==> src/rtl/mult_arbiter_if.sv <==
// Bundle of the request, response and multiplier-core signals of mult_arbiter.
// The slave modport is the arbiter side. The master modport is the
// environment side: the clients, the response consumer and the multiplier core.
interface mult_arbiter_if #(
    parameter int N    = 32,
    parameter int NREQ = 4,
    parameter int IDW  = 2
);
    logic [NREQ-1:0]   req_valid;
    logic [NREQ*N-1:0] req_mp;
    logic [NREQ*N-1:0] req_mc;
    logic [NREQ-1:0]   req_ready;
    logic              rsp_valid;
    logic [IDW-1:0]    rsp_id;
    logic [2*N-1:0]    rsp_p;
    logic              rsp_err;
    logic              rsp_ready;
    logic [N-1:0]      mul_mp;
    logic [N-1:0]      mul_mc;
    logic              mul_start;
    logic              mul_done;
    logic [2*N-1:0]    mul_p;

    modport slave (
        input  req_valid, req_mp, req_mc, rsp_ready, mul_done, mul_p,
        output req_ready, rsp_valid, rsp_id, rsp_p, rsp_err, mul_mp, mul_mc, mul_start
    );

    modport master (
        output req_valid, req_mp, req_mc, rsp_ready, mul_done, mul_p,
        input  req_ready, rsp_valid, rsp_id, rsp_p, rsp_err, mul_mp, mul_mc, mul_start
    );
endinterface

==> src/rtl/mult_arbiter.sv <==
// Round-robin arbiter and sequencer in front of one shared serial multiplier.
// It grants one requester at a time, starts the core, waits for done, and
// returns the tagged product.
// Optional macro ARB_TIMEOUT_EN: bounds the wait for mul_done to TIMEOUT
// cycles. On expiry the arbiter returns rsp_err=1 and rsp_p=0.
module mult_arbiter #(
    parameter int N       = 32,
    parameter int NREQ    = 4,
    parameter int IDW     = 2,
    parameter int TIMEOUT = 255
) (
    input  logic          clk,
    input  logic          resetn,
    mult_arbiter_if.slave bus
);

    typedef enum logic [2:0] {IDLE, START, CLR, BUSY, RESP} state_t;

    state_t           state_q, state_d;
    logic [IDW-1:0]   ptr_q, ptr_d;
    logic [IDW-1:0]   id_q, id_d;
    logic [NREQ-1:0]  ready_d;
    logic             start_d;
    logic [N-1:0]     mp_d, mc_d;
    logic             rsp_valid_d, rsp_err_d;
    logic [IDW-1:0]   rsp_id_d;
    logic [2*N-1:0]   rsp_p_d;
    logic             gnt_found;
    logic [IDW-1:0]   gnt_idx;

`ifdef ARB_TIMEOUT_EN
    localparam int CW = $clog2(TIMEOUT + 1);
    logic [CW-1:0]    cnt_q, cnt_d;
`endif

    // Fold an index in [0, 2*NREQ) back into [0, NREQ).
    function automatic int wrap(input int v);
        return (v >= NREQ) ? v - NREQ : v;
    endfunction

    // Find the first valid requester, searching upward from the round-robin pointer.
    always_comb begin
        gnt_found = 1'b0;
        gnt_idx   = '0;
        for (int k = 0; k < NREQ; k++) begin
            if (!gnt_found && bus.req_valid[wrap(int'(ptr_q) + k)]) begin
                gnt_found = 1'b1;
                gnt_idx   = IDW'(wrap(int'(ptr_q) + k));
            end
        end
    end

    // Next-state and next-output logic. Every output is registered below.
    always_comb begin
        // NOTE: every variable gets a default before the case so no path leaves it unassigned (no latch).
        state_d     = state_q;
        ptr_d       = ptr_q;
        id_d        = id_q;
        ready_d     = '0;
        start_d     = 1'b0;
        mp_d        = bus.mul_mp;
        mc_d        = bus.mul_mc;
        rsp_valid_d = bus.rsp_valid;
        rsp_err_d   = bus.rsp_err;
        rsp_id_d    = bus.rsp_id;
        rsp_p_d     = bus.rsp_p;
`ifdef ARB_TIMEOUT_EN
        cnt_d       = cnt_q;
`endif
        case (state_q)
            IDLE: begin
                if (gnt_found) begin
                    ready_d[gnt_idx] = 1'b1;
                    mp_d             = bus.req_mp[gnt_idx*N +: N];
                    mc_d             = bus.req_mc[gnt_idx*N +: N];
                    id_d             = gnt_idx;
                    ptr_d            = IDW'(wrap(int'(gnt_idx) + 1));
                    state_d          = START;
                end
            end
            START: begin
                start_d = 1'b1;
`ifdef ARB_TIMEOUT_EN
                cnt_d   = '0;
`endif
                state_d = CLR;
            end
            CLR: begin
                // A done still high from the previous job is stale; wait for the core to clear it.
                if (!bus.mul_done) state_d = BUSY;
            end
            BUSY: begin
                if (bus.mul_done) begin
                    rsp_valid_d = 1'b1;
                    rsp_err_d   = 1'b0;
                    rsp_p_d     = bus.mul_p;
                    rsp_id_d    = id_q;
                    state_d     = RESP;
                end
            end
            RESP: begin
                if (bus.rsp_ready) begin
                    rsp_valid_d = 1'b0;
                    state_d     = IDLE;
                end
            end
            default: state_d = IDLE;
        endcase
`ifdef ARB_TIMEOUT_EN
        // A normal completion in the same cycle takes priority over the timeout.
        if ((state_q == CLR || state_q == BUSY) && state_d != RESP) begin
            if (cnt_q == CW'(TIMEOUT)) begin
                rsp_valid_d = 1'b1;
                rsp_err_d   = 1'b1;
                rsp_p_d     = '0;
                rsp_id_d    = id_q;
                state_d     = RESP;
            end else begin
                cnt_d = cnt_q + 1'b1;
            end
        end
`endif
    end

    // State, pointer and output registers.
    always_ff @(posedge clk or negedge resetn) begin
        // NOTE: the reset branch covers every register; the design holds no memory arrays.
        if (!resetn) begin
            state_q       <= IDLE;
            ptr_q         <= '0;
            id_q          <= '0;
            bus.req_ready <= '0;
            bus.mul_start <= 1'b0;
            bus.mul_mp    <= '0;
            bus.mul_mc    <= '0;
            bus.rsp_valid <= 1'b0;
            bus.rsp_err   <= 1'b0;
            bus.rsp_id    <= '0;
            bus.rsp_p     <= '0;
`ifdef ARB_TIMEOUT_EN
            cnt_q         <= '0;
`endif
        end else begin
            // NOTE: non-blocking assignments, so every register samples pre-edge values.
            state_q       <= state_d;
            ptr_q         <= ptr_d;
            id_q          <= id_d;
            bus.req_ready <= ready_d;
            bus.mul_start <= start_d;
            bus.mul_mp    <= mp_d;
            bus.mul_mc    <= mc_d;
            bus.rsp_valid <= rsp_valid_d;
            bus.rsp_err   <= rsp_err_d;
            bus.rsp_id    <= rsp_id_d;
            bus.rsp_p     <= rsp_p_d;
`ifdef ARB_TIMEOUT_EN
            cnt_q         <= cnt_d;
`endif
        end
    end

endmodule

==> src/flat_wrapper.sv <==
// flat-port wrapper written by rule: the top's interface ports become plain ports
module mult_arbiter_flat 
#(
    parameter int N       = 32,
    parameter int NREQ    = 4,
    parameter int IDW     = 2,
    parameter int TIMEOUT = 255
)
  (clk, resetn, bus_req_valid, bus_req_mp, bus_req_mc, bus_rsp_ready, bus_mul_done, bus_mul_p, bus_req_ready, bus_rsp_valid, bus_rsp_id, bus_rsp_p, bus_rsp_err, bus_mul_mp, bus_mul_mc, bus_mul_start);
  mult_arbiter_if #(.N(N), .NREQ(NREQ), .IDW(IDW)) bus_i ();
  input  logic clk;
  input  logic resetn;
  input wire logic [$bits(bus_i.req_valid)-1:0] bus_req_valid;
  input wire logic [$bits(bus_i.req_mp)-1:0] bus_req_mp;
  input wire logic [$bits(bus_i.req_mc)-1:0] bus_req_mc;
  input wire logic [$bits(bus_i.rsp_ready)-1:0] bus_rsp_ready;
  input wire logic [$bits(bus_i.mul_done)-1:0] bus_mul_done;
  input wire logic [$bits(bus_i.mul_p)-1:0] bus_mul_p;
  output wire logic [$bits(bus_i.req_ready)-1:0] bus_req_ready;
  output wire logic [$bits(bus_i.rsp_valid)-1:0] bus_rsp_valid;
  output wire logic [$bits(bus_i.rsp_id)-1:0] bus_rsp_id;
  output wire logic [$bits(bus_i.rsp_p)-1:0] bus_rsp_p;
  output wire logic [$bits(bus_i.rsp_err)-1:0] bus_rsp_err;
  output wire logic [$bits(bus_i.mul_mp)-1:0] bus_mul_mp;
  output wire logic [$bits(bus_i.mul_mc)-1:0] bus_mul_mc;
  output wire logic [$bits(bus_i.mul_start)-1:0] bus_mul_start;
  assign bus_i.req_valid = bus_req_valid;
  assign bus_i.req_mp = bus_req_mp;
  assign bus_i.req_mc = bus_req_mc;
  assign bus_i.rsp_ready = bus_rsp_ready;
  assign bus_i.mul_done = bus_mul_done;
  assign bus_i.mul_p = bus_mul_p;
  assign bus_req_ready = bus_i.req_ready;
  assign bus_rsp_valid = bus_i.rsp_valid;
  assign bus_rsp_id = bus_i.rsp_id;
  assign bus_rsp_p = bus_i.rsp_p;
  assign bus_rsp_err = bus_i.rsp_err;
  assign bus_mul_mp = bus_i.mul_mp;
  assign bus_mul_mc = bus_i.mul_mc;
  assign bus_mul_start = bus_i.mul_start;
  mult_arbiter #(.N(N), .NREQ(NREQ), .IDW(IDW), .TIMEOUT(TIMEOUT)) u_core (.clk(clk), .resetn(resetn), .bus(bus_i));
endmodule
==> config.mk <==
export PLATFORM = ihp-sg13g2
export DESIGN_NAME = mult_arbiter_flat
export DESIGN_NICKNAME = d
export VERILOG_FILES = /design/src/rtl/mult_arbiter_if.sv /design/src/rtl/mult_arbiter.sv /design/src/flat_wrapper.sv
export SDC_FILE = /design/constraint.sdc
export NUM_CORES = 1
export LEC_CHECK = 0
export BUFFER_PORTS_ARGS = -buffer_cell sg13g2_buf_2
export CORE_MARGIN = 22
export CORE_UTILIZATION = 40
export CTS_CLUSTER_SIZE = 8
export DETAILED_ROUTE_END_ITERATION = 7
export PLACE_DENSITY = 0.76
export SYNTH_ARGS = -nofsm -noshare
export SYNTH_HDL_FRONTEND = slang
export SYNTH_SLANG_ARGS = --single-unit
export TNS_END_PERCENT = 10
==> constraint.sdc <==
create_clock -name clk -period 1.7 [get_ports clk]
set_clock_uncertainty 0.15 [all_clocks]
set_input_delay 0.255 -clock clk [delete_from_list [all_inputs] [get_ports clk]]
set_output_delay 0.255 -clock clk [all_outputs]
set_load 0.1 [all_outputs]
# Yosys cells after proc, flatten, opt, wreduce, memory -nomap -nowiden
# Cells that the tools add are included.
[word_totals]
reg_bits = 143
input_bits = 328
out_inout_bits = 137
wordCells = 91
[op_classes]
addsub = 9
magnitude_cmp = 11
n_eq_ne = 8
n_shift = 2
muxes = 38
n_reduce_logical = 13
[ops]
columns = ["op", "n"]
rows = [
  ["indexed part select 128 x 8 -> 32 bit", 2],
  ["less-than comparator 32 x 4 -> 1 bit (second input constant)", 4],
  ["two-way mux 32 bit", 4],
  [">= comparator 32 x 4 -> 1 bit (second input constant)", 3],
  ["subtractor 32 x 4 -> 32 bit (second input constant)", 3],
  ["two-way mux 1 bit", 16],
  ["one-hot mux 3 bit (5 select lines)", 1],
  ["two-way mux 3 bit", 4],
  ["two-way mux 2 bit", 5],
  ["binary-select mux 1 bit (select 2 bit)", 4],
  ["two-way mux 4 bit", 2],
  ["adder 2 x 1 -> 3 bit (second input constant)", 2],
  ["adder 2 x 2 -> 3 bit (second input constant)", 2],
  ["== test 3 x 2 -> 1 bit (second input constant)", 2],
  ["!= test 2 bit (second input constant)", 3],
  ["logical AND 1 bit", 4],
  ["AND reduction 2 bit", 2],
  ["AND reduction 4 bit", 1],
  ["subtractor 2 x 3 -> 4 bit (second input constant)", 1],
  ["== test 3 x 1 -> 1 bit (second input constant)", 1],
  ["== test 3 bit (second input constant)", 1],
  [">= comparator 2 x 3 -> 1 bit (second input constant)", 1],
  [">= comparator 3 bit (second input constant)", 1],
  ["logical NOT 1 bit", 3],
  ["other kinds (9)", 9],
]

# Longest topological paths before layout
# Gate-level depths: netlist (run 1).
[logic_depth]
depth_word = 21
ltp_mapped = 9
mapped_depth_nobuf = 5

# Least setup slack after synthesis (run 1)
# OpenSTA, ideal clock, no wires.
[synth_timing]
path_kind = "input to register"
start = "in bus_req_valid[3]"
end = "reg, netlist name u_core.bus.mul_mc[0]"
setup_ns = 0.130
t_arrival_ns = 1.025
required_ns = 1.420
setup_slack_ns = 0.395
cell_stages = 9
path_buffers = 4
cell_sequence = "buf_8 > inv_2 > a221oi_1 > buf_2 > buf_16 > buf_16 > a21oi_2 > a221oi_1 > a22oi_1"
[synth_via]
elab_chain_len = 14
elab_cells_between_ends = 28
cone_classes = "shift (1); mux (20); reduce/logical (7)"
[synth_rtl]
columns = ["item", "line_no", "text"]
rows = [
  ["start: declaration", "flat_wrapper.sv:13", "input wire logic [$bits(bus_i.req_valid)-1:0] bus_req_valid;"],
  ["binary-select mux 1 bit (select 2 bit)", "mult_arbiter.sv:46", "if (!gnt_found && bus.req_valid[wrap(int'(ptr_q) + k)]) begin"],
  ["two-way mux 1 bit (implied by the code) (2 in a row)", "mult_arbiter.sv:46", ""],
  ["two-way mux 1 bit", "mult_arbiter.sv:46", ""],
  ["logical NOT 1 bit", "mult_arbiter.sv:46", ""],
  ["logical AND 1 bit", "mult_arbiter.sv:46", ""],
  ["two-way mux 1 bit", "mult_arbiter.sv:46", ""],
  ["logical NOT 1 bit", "mult_arbiter.sv:46", ""],
  ["logical AND 1 bit", "mult_arbiter.sv:46", ""],
  ["two-way mux 1 bit", "mult_arbiter.sv:46", ""],
  ["logical NOT 1 bit", "mult_arbiter.sv:46", ""],
  ["logical AND 1 bit", "mult_arbiter.sv:46", ""],
  ["two-way mux 2 bit or two-way mux 1 bit (tied branches)", "mult_arbiter.sv:46", ""],
  ["indexed part select 128 x 8 -> 32 bit or AND reduction 2 bit (tied branches)", "-", ""],
]
# Parallel ways exist; a longest one is shown, timed or not. The select of a mux whose other input is x is not followed.
# A chain may end at the register's enable or synchronous reset.

# Worst setup path after layout (run 1)
[layout_timing]
start = "reg u_core.ptr_q[1]"
end = "reg, netlist name u_core.bus.mul_mp[8]"
[layout_via]
elab_chain_len = 16
elab_cells_between_ends = 43
cone_classes = "add/sub (7); order compare (4); shift (1); mux (24); reduce/logical (7)"
[layout_rtl]
columns = ["item", "line_no", "text"]
rows = [
  ["start: declaration", "mult_arbiter.sv:20", "logic [IDW-1:0] ptr_q, ptr_d;"],
  ["start signal: assignment", "mult_arbiter.sv:146", "ptr_q <= ptr_d;"],
  ["parallel branches: the longest is 16 deep, another holds subtractor 32 x 4 -> 32 bit", "-", ""],
]
# Several ways; the timed one is not identified. The select of a mux whose other input is x is not followed.

==> results of run 1 <==
worst reg2reg max path, stage delays in order (launching register included):
cell      delay [ns]
dfrbpq_2        0.22
nor2b_1         0.10
a22oi_1         0.14
buf_8           0.14
buf_8           0.08
buf_1           0.15
buf_2           0.16
and3_1          0.15
o21ai_1         0.08
a22oi_1         0.10
layout make-up:
class,count,area (um^2)
fill,1697,13400
clock buffer,49,1500
sequential,143,7010
multi-input combinational,470,5730
inverter,163,894
tie,1,7.26
timing repair buffer,835,8980
clock inverter,15,81.6
sequential cells by signal, summed over array words and instances, names as in the netlist:
| signal | count |
|---|---|
| u_core.bus.rsp_valid | 1 |
| u_core.bus.rsp_id | 2 |
| u_core.bus.req_ready | 4 |
| u_core.bus.mul_mp | 32 |
| u_core.bus.mul_mc | 32 |
| u_core.bus.mul_start | 1 |
| u_core.bus.rsp_p | 64 |
| u_core.state_q | 3 |
| u_core.ptr_q | 2 |
| u_core.id_q | 2 |
where the power goes:
group | switching [uW] | internal, uW
clock | 1360 | 2820
combinational | 8590 | 3370
sequential | 714 | 6820
total | 10700 | 13000
routing by layer:
metal / GRT usage, % / share of wire (%) / up-vias
Metal5: 0 / 0.29 / -
Metal4: 1.66 / 7.4 / 27
Metal3: 22.2 / 46 / 625
Metal1: - / - / 4773
Metal2: 33.2 / 47 / 5090
worst max-delay path by stage:
stage | startpoint | end | slack [ns] | cells past startpoint
CTS | u_core.ptr_q[1] | u_core.bus.mul_mp[10] | 0.0002 | 9
floorplan | bus_req_valid[3] | u_core.bus.mul_mc[0] | 0.40 | 9
global placement | bus_req_valid[1] | u_core.bus.mul_mc[31] | 0.06 | 9
detailed placement | bus_req_valid[3] | u_core.bus.mul_mp[9] | -0.14 | 10
global route | u_core.ptr_q[0] | u_core.bus.mul_mc[9] | 0.01 | 9
finish | u_core.ptr_q[1] | u_core.bus.mul_mp[8] | 0.11 | 9
timing repair:
item,in CTS,in global routing
pin swaps,2,3
setup buffers,1,2
endpoints found under the hold margin,132,2
gates resized for setup,0,8
hold buffers,170,1
setup endpoints to repair,10,26
stage by stage:
step / power, uW / cell area, um^2 / util (%) / setup slack, ns
floorplan: 16200 / 15300 / - / 0.395
global placement: 18600 / 19800 / 52.6 / 0.0567
detailed placement: 18700 / 19800 / 52.7 / -0.137
CTS: 23200 / 24200 / 64.3 / 0.000197
global route: 24400 / 24200 / 64.4 / 0.0114
finish: 23700 / 24200 / 64.4 / 0.106
cells in the final DEF, fill, tap and decap left out, types with 5 or more instances in the layout:
cell	n
buf_16	16
buf_1	129
a221oi_1	65
nor2_1	7
inv_1	176
a21oi_1	69
dlygate4sd3_1	171
dfrbpq_1	141
mux2_1	67
buf_2	500
a21oi_2	27
buf_4	12
a22oi_1	67
nand2_1	5
o21ai_1	75
buf_8	56
and3_1	67
and2_1	5
logic make-up after synthesis:
kind of cell	synth area share, %
AOI/OAI and AO/OA	22.1
buffers and inverters	16.6
DFF	45.9
and+or+nand+nor	7.50
muxes	7.96
other	0.0475
==> reports/summary.txt, run 1 <==
Number of tap cells added at floorplan - 0
# placed instances - 1438
Reported max-cap violation count - 0
Final global-route overflow total - 0
Run status - finished, violations left
Pins over their fanout limit - 1
Warning count from the yosys run - 1
Layout cell share with drive strength beyond 1 - 36.8%
Setup CP Type - flop to flop
R2R Path Start - u_core.ptr_q[1]
Class of the most critical hold timing path - input pin to flop
Clock tree buffer depth - 3
CP peak stage delay - 0.22 ns
Chip height - 239 um
Number of port buffers - 463
Setup violators final - 0
Register bit total from synthesis - 143
Avg Inst Size Synth - 17.7 um^2
Placement Rows - 51
Hold path endpoint - u_core.bus.mul_mc[29]
Max VDD drop - 0.0250 V
Area added between synthesis and finish - 58.5%
Sequential share of the synthesized area - 45.9%
Worst path required time - 1.78 ns
Final layout net count - 1991
Setup repair after global routing missed its margin - false
Drt wl/cell - 37.4 um
Depth of the worst register-to-register path - 9
Post-synth net total - 1193
Total via count in the routed design - 10500
Clock tree root driver cell - buf_8
Capture instance of the worst register-to-register path - u_core.bus.mul_mp[8]
Vias per Instance - 6.27
Pin count of the biggest net entering global routing - 17
Placed wire-length estimate - 41.9 mm
Effective utilization at floorplan - 40.7%
Failing checks - max-fanout violations
Number of global-route vias before repair - 10500
Kind of capture point of the worst setup path - flop
Initial antenna violation count - 0
Metal4 WL - 4.61 mm
Actual transition at the worst max-transition pin - 0.264 ns
Number of search-and-repair iterations in the first detailed-routing pass - 5
Clock latency on the worst-skew pair - 0.37 ns
GRT Resource Usage Total - 13.9%
Worst hold-check slack - 0.0193 ns
Top cell type by total area after synthesis - dfrbpq_1
CP delay by family, top - buffers and inverters
Total CTS buffers - 49
Portion of synthesized cell area occupied by the leading cell type - 45.9%
Post-route insts no fill - 1676
Synthesized instance count - 865
Minimum clock period - 1.59 ns
Arrival time at the worst endpoint - 1.67 ns
PwrDens - 978 nW/um^2
Level count of the clock H-tree - 5
Routed wire length on Metal3 - 28.6 mm
Crit-path cells - nor2b_1 -> a22oi_1 -> buf_8 -> buf_8 -> buf_1 -> buf_2 -> and3_1 -> o21ai_1 -> a22oi_1
Accumulated negative setup slack - 0 ns
Min-Delay Startpoint - bus_req_mc[125]
Worst reg-to-reg setup slack - 0.11 ns
Cell with the biggest individual delay on the critical path - dfrbpq_2
Final number of max-transition violations - 0
Maximum operating frequency - 0.627 GHz
Area inside the core boundary - 37600 um^2
Aggregate routed wire length - 62.6 mm
Wire length of the first global-routing pass - 88.2 mm
Number of sinks on the clock net - 143
Antenna diode instance count - 0
Post-synth cell types - 28
Leakage power of the design - 1.10 uW
Leading post-synthesis cells by instance count - 161 x inv_1, 143 x dfrbpq_1, 75 x o21ai_1, 69 x a21oi_1
Metal2 Wirelength - 29.3 mm
Cell types with the largest area share after synthesis - dfrbpq_1 46%, mux2_1 8.0%, a221oi_1 6.2%, inv_1 5.7%, and3_1 5.6%
GP Congestion - 0.678
Bufs and invs on worst path - 4
Post-route ant nets - 0
Final period utilization - 93.8%
Crit path max fanout - 8
DRC viols - 0
Cells on Worst Hold Path - 3
Kind of start point of the critical path - flop
Iter 0 DRT Violations - 1101
Most frequent cell after synthesis - inv_1
Number of hold violations in the final report - 0
Relative slew margins - 89.5%
Clock Pin Slew Worst Setup and Hold Paths - 0.03 ns
Netlist area before placement - 15300 um^2
CTS tree - done
Overall die area - 57300 um^2
Die width - 239 um
Count of boundary I/O pins - 465
Dominant synthesized flop cell - dfrbpq_1
(Power assumes the default switching activity.)
==> inputs of run 2 (changes only) <==
Settings changed: PLACE_DENSITY 0.76 to 0.7.
==> reports/summary.txt, run 2 (same netlist as run 1, synthesis figures left out) <==
Failing checks - max-fanout violations
GRT Resource Usage Total - 12.9%
Largest regs - u_core.bus.rsp_p: 64 flops, u_core.bus.mul_mc: 32 flops, u_core.bus.mul_mp: 32 flops
Overall die area - 57300 um^2
Highest-utilization routing layer at the global route stage - Metal2
Total CTS buffers - 49
Clock tree root driver cell - buf_8
Placement Rows - 51
Post-route ant nets - 0
GP Congestion - 0.674
Postcts setup bufs - 0
Drt wl/cell - 35.1 um
Class of the most critical hold timing path - input pin to flop
Final worst slack - 0.0728 ns
Final period utilization - 95.7%
Area added between synthesis and finish - 56.2%
Aggregate routed wire length - 57.8 mm
Number of port buffers - 463
Clock latency on the worst-skew pair - 0.38 ns
Wire length of the first global-routing pass - 82.4 mm
Most flop-heavy register - u_core.bus.rsp_p
Relative slew margins - 86.1%
Number of global-route vias before repair - 10100
PwrDens - 974 nW/um^2
Iter 0 DRT Violations - 702
Crit-path cells - dlygate4sd3_1 -> buf_2 -> and2_1 -> a22oi_1 -> buf_8 -> buf_2 -> buf_1 -> and3_1 -> o21ai_1 -> a22oi_1
Pin count of the biggest net entering global routing - 17
Most frequent cells in the layout - 496 x buf_2, 176 x inv_1, 164 x dlygate4sd3_1, 143 x dfrbpq_1, 113 x buf_1
Worst path required time - 1.78 ns
Number of sinks on the clock net - 143
Reported max-cap violation count - 0
Effective utilization at floorplan - 40.7%
Number of search-and-repair iterations in the first detailed-routing pass - 5
Antenna diode instance count - 0
# placed instances - 1418
Area inside the core boundary - 37600 um^2
Actual transition at the worst max-transition pin - 0.349 ns
Setup CP Type - input pin to flop
Post-route insts no fill - 1646
Crit path max fanout - 8
Flip-flop count of the largest register, all copies and words added - 64
Run status - finished, violations left
Number of tap cells added at floorplan - 0
Vias per Instance - 5.92
Final number of max-transition violations - 0
Kind of start point of the critical path - input pin
CP peak stage delay - 0.37 ns
Worst reg-to-reg setup slack - 0.11 ns
Arrival time at the worst endpoint - 1.71 ns
Layout cell share with drive strength beyond 1 - 36.9%
Metal2 demand-to-capacity share in global routing - 30.0%
Pins over their fanout limit - 1
Leakage power of the design - 1.11 uW
Kind of capture point of the worst setup path - flop
Count of boundary I/O pins - 465
Setup violators final - 0
DRC viols - 0
Commonest non-fill, non-tap cell in the layout - buf_2
Maximum operating frequency - 0.615 GHz
Max VDD drop - 0.0224 V
Chip height - 239 um
Worst setup timing slack at the placement stage - 0.0293 ns
Level count of the clock H-tree - 5
Initial antenna violation count - 0
Die width - 239 um
Setup repair after global routing missed its margin - false
Final global-route overflow total - 0
Accumulated negative setup slack - 0 ns
Total via count in the routed design - 9745
Clock tree buffer depth - 3
Minimum clock period - 1.63 ns
Placed wire-length estimate - 41.0 mm
Clock Pin Slew Worst Setup and Hold Paths - 0.03 ns
Final layout net count - 1961
Cell with the biggest individual delay on the critical path - dlygate4sd3_1
Metal4 track utilization from global routing - 1.06%
CTS tree - done
Number of hold violations in the final report - 0
Metal3 track demand over resource in global routing - 21.6%
==> run 2: per-stage QoR <==
step                total power [uW]  utilization, %  hold WS [ns]  instance area (um^2)
finish                         23200            63.5        0.0110                 23900
floorplan                      16200               -         0.112                 15300
detailed placement             18500            52.1         0.129                 19600
global route                   24000            63.5       0.00311                 23900
CTS                            22900            63.4       0.00261                 23800
global placement               18400            52.1         0.124                 19600
==> run 2: area by class of cell <==
class | count | area [um^2]
Tie cell | 1 | 7.26
Clock inverter | 15 | 81.6
Sequential cell | 143 | 7010
Clock buffer | 49 | 1500
Fill cell | 1764 | 13700
Timing Repair Buffer | 805 | 8630
Multi-Input combinational cell | 470 | 5730
Inverter | 163 | 894
==> run 2: worst max-delay path: cells and delay by family <==
family                 cells  cell delay, ns
buffers and inverters      5            0.91
and+or+nand+nor            2            0.26
AOI/OAI and AO/OA          3            0.30
==> run 2: repair_timing <==
action	4_1_cts	5_1_grt
endpoints found under the setup margin	0	27
resized for setup	0	7
hold endpoints to repair	130	1
hold buffers	163	1
==> run 2: final timing paths <==
kind | cells after the start | start | to
max | 10 | bus_req_valid[0] | u_core.bus.mul_mp[26]
min | 3 | bus_req_mp[58] | u_core.bus.mul_mp[26]
max reg2reg | 8 | u_core.ptr_q[1] | u_core.bus.mul_mp[1]
min reg2reg | 2 | u_core.id_q[1] | u_core.id_q[1]
max in group asynchronous | 4 | resetn | u_core.bus.mul_mp[0]
min in group asynchronous | 2 | resetn | u_core.ptr_q[1]
==> run 2: routing by layer <==
| layer | vias up | wire, um |
|---|---|---|
| Metal5 | - | 0 |
| Metal1 | 4714 | - |
| Metal4 | 0 | 2920 |
| Metal3 | 398 | 27300 |
| Metal2 | 4633 | 27600 |
==> run 2: report_power, final <==
group / total, uW / internal (uW) / switching, uW
Combinational: 11600 / 3210 / 8430
Sequential: 7460 / 6810 / 651
Clock: 4130 / 2820 / 1310
==> inputs of run 3 (changes only) <==
Settings changed: BUFFER_PORTS_ARGS -buffer_cell sg13g2_buf_2 to -buffer_cell sg13g2_buf_4, CTS_BUF_LIST from default to sg13g2_buf_8, REMOVE_ABC_BUFFERS from default to 1.
==> reports/summary.txt, run 3 (same netlist as run 1, synthesis figures left out) <==
Commonest non-fill, non-tap cell in the layout - buf_4
Vias per Instance - 5.72
Max VDD drop - 0.0282 V
Net Sw Power - 10200 uW
Reported max-cap violation count - 0
Iter 0 DRT Violations - 434
Level count of the clock H-tree - 5
Final number of max-transition violations - 0
Chip height - 239 um
Minimum clock period - 1.63 ns
Effective utilization at floorplan - 40.7%
Hold path endpoint - u_core.bus.rsp_p[45]
Post-route ant nets - 0
Final worst slack - 0.0729 ns
Number of hold violations in the final report - 0
Class of the most critical hold timing path - input pin to flop
Min-Delay Startpoint - bus_mul_p[45]
Kind of capture point of the worst setup path - flop
Pin count of the biggest net entering global routing - 17
Flip-flop count of the largest register, all copies and words added - 64
Overall die area - 57300 um^2
Aggregate routed wire length - 54.1 mm
Arrival time at the worst endpoint - 1.64 ns
Area added between synthesis and finish - 60.4%
Layout cell share with drive strength beyond 1 - 39.6%
Power share of the sequential group - 32.2%
Most frequent cells in the layout - 474 x buf_4, 176 x inv_1, 142 x dfrbpq_1, 117 x buf_1, 75 x o21ai_1
CTS tree - done
Clock Pin Slew Worst Setup and Hold Paths - 0.03 ns
Clock tree root driver cell - buf_8
Pint - 13000 uW
Power share of the clock group - 14.3%
Number of global-route vias before repair - 9670
Cell with the biggest individual delay on the critical path - dlygate4sd3_1
Number of port buffers - 463
Crit-path cells - dlygate4sd3_1 -> buf_4 -> and2_1 -> a22oi_1 -> buf_8 -> buf_8 -> buf_1 -> and3_1 -> o21ai_1 -> a22oi_1
Relative slew margins - 89.8%
Setup repair after global routing missed its margin - true
Switching share of power - 44.0%
GP Congestion - 0.665
Total power of the final layout - 23200 uW
Drt wl/cell - 34.8 um
Placement Rows - 51
Cells on Worst Hold Path - 2
Setup CP Type - input pin to flop
Total via count in the routed design - 8900
Area inside the core boundary - 37600 um^2
Leakage power of the design - 1.08 uW
Placed wire-length estimate - 42.6 mm
Clock latency on the worst-skew pair - 0.30 ns
Setup violators final - 0
Total CTS buffers - 49
Antenna diode instance count - 0
Crit path max fanout - 8
Actual transition at the worst max-transition pin - 0.256 ns
Final global-route overflow total - 0
Worst path required time - 1.71 ns
Initial antenna violation count - 0
PwrDens - 949 nW/um^2
Failing checks - max-fanout violations
Number of tap cells added at floorplan - 0
Maximum operating frequency - 0.615 GHz
Final period utilization - 95.7%
Clock tree buffer depth - 3
Final layout net count - 1872
CP delay by family, top - buffers and inverters
Capture instance of the worst register-to-register path - u_core.bus.mul_mp[21]
Die width - 239 um
Number of sinks on the clock net - 143
Number of search-and-repair iterations in the first detailed-routing pass - 4
Count of boundary I/O pins - 465
Run status - finished, violations left
GRT Resource Usage Total - 12.1%
Largest regs - u_core.bus.rsp_p: 64 flops, u_core.bus.mul_mc: 32 flops, u_core.bus.mul_mp: 32 flops
Worst hold-check slack - 0.0276 ns
Bufs and invs on worst path - 5
Kind of start point of the critical path - input pin
Depth of the worst register-to-register path - 11
Wire length of the first global-routing pass - 77.2 mm
DRC viols - 0
Share of total power in combinational logic - 53.5%
CP peak stage delay - 0.37 ns
Most flop-heavy register - u_core.bus.rsp_p
Worst setup timing slack at the placement stage - -0.153 ns
Worst reg-to-reg setup slack - 0.09 ns
R2R Path Start - u_core.ptr_q[0]
Pins over their fanout limit - 1
==> run 3: cell count changes in the layout (fill, tap and decap cells not counted), sizes merged <==
cell         change
dlygate4sd3    -101
buf             +12
==> run 3: routing by layer <==
| layer | routed length [um] | vias to the layer above | GRT usage (%) | part of all wire (%) |
|---|---|---|---|---|
| Metal1 | - | 4533 | - | - |
| Metal2 | 26100 | 4212 | 27.3 | 48 |
| Metal3 | 26900 | 153 | 21.6 | 50 |
| Metal4 | 1120 | 2 | 0.251 | 2.1 |
| Metal5 | 6 | - | 0 | 0.011 |
==> run 3: area by class of cell <==
class,instances,area [um^2]
sequential,143,7010
inverter,163,894
clock inverter,15,81.6
timing repair buffer,716,9610
clock buffer,49,1160
fill,1774,13100
tie,1,7.26
multi-input combinational,470,5730
==> run 3: power by group through the flow <==
| stage | sequential [uW] | combinational, uW | clock, uW |
|---|---|---|---|
| global placement | 7410 | 12100 | 0 |
| global route | 7610 | 13000 | 3510 |
| finish | 7490 | 12400 | 3320 |
| CTS | 7440 | 12300 | 3300 |
| floorplan | 12500 | 3200 | 0 |
| detailed placement | 7450 | 12200 | 0 |
==> run 3: worst max-delay path by stage <==
stage	start	endpoint	slack, ns	depth (start not counted)
after floorplan	u_core.ptr_q[1]	u_core.bus.mul_mc[10]	-4.51	5
after global placement	bus_req_valid[3]	u_core.bus.mul_mp[13]	0.04	9
after detailed placement	bus_req_valid[3]	u_core.bus.mul_mp[21]	-0.15	11
after CTS	u_core.ptr_q[0]	u_core.bus.mul_mp[21]	0.006	11
after global routing	bus_req_valid[0]	u_core.bus.mul_mp[10]	0.003	10
final	bus_req_valid[0]	u_core.bus.mul_mc[3]	0.07	10
==> run 3: through the flow <==
step	utilization [%]	instances	TNS, ns	instance area [um^2]
after floorplan	-	777	-384.24	13600
after global placement	59.0	1426	0	22200
after detailed placement	59.1	1429	-1.01	22200
after CTS	64.8	1549	0	24300
after global routing	65.2	1557	0	24500
final	65.2	1557	0	24500
==> run 3: repair_timing <==
| item | 4_1_cts | 5_1_grt |
|---|---|---|
| cloned | 0 | 0 |
| pin swaps | 1 | 1 |
| setup endpoints to repair | 8 | 28 |
| hold endpoints to repair | 55 | 8 |
| resized for setup | 0 | 10 |
| setup buffers | 1 | 0 |
| hold buffers | 55 | 8 |
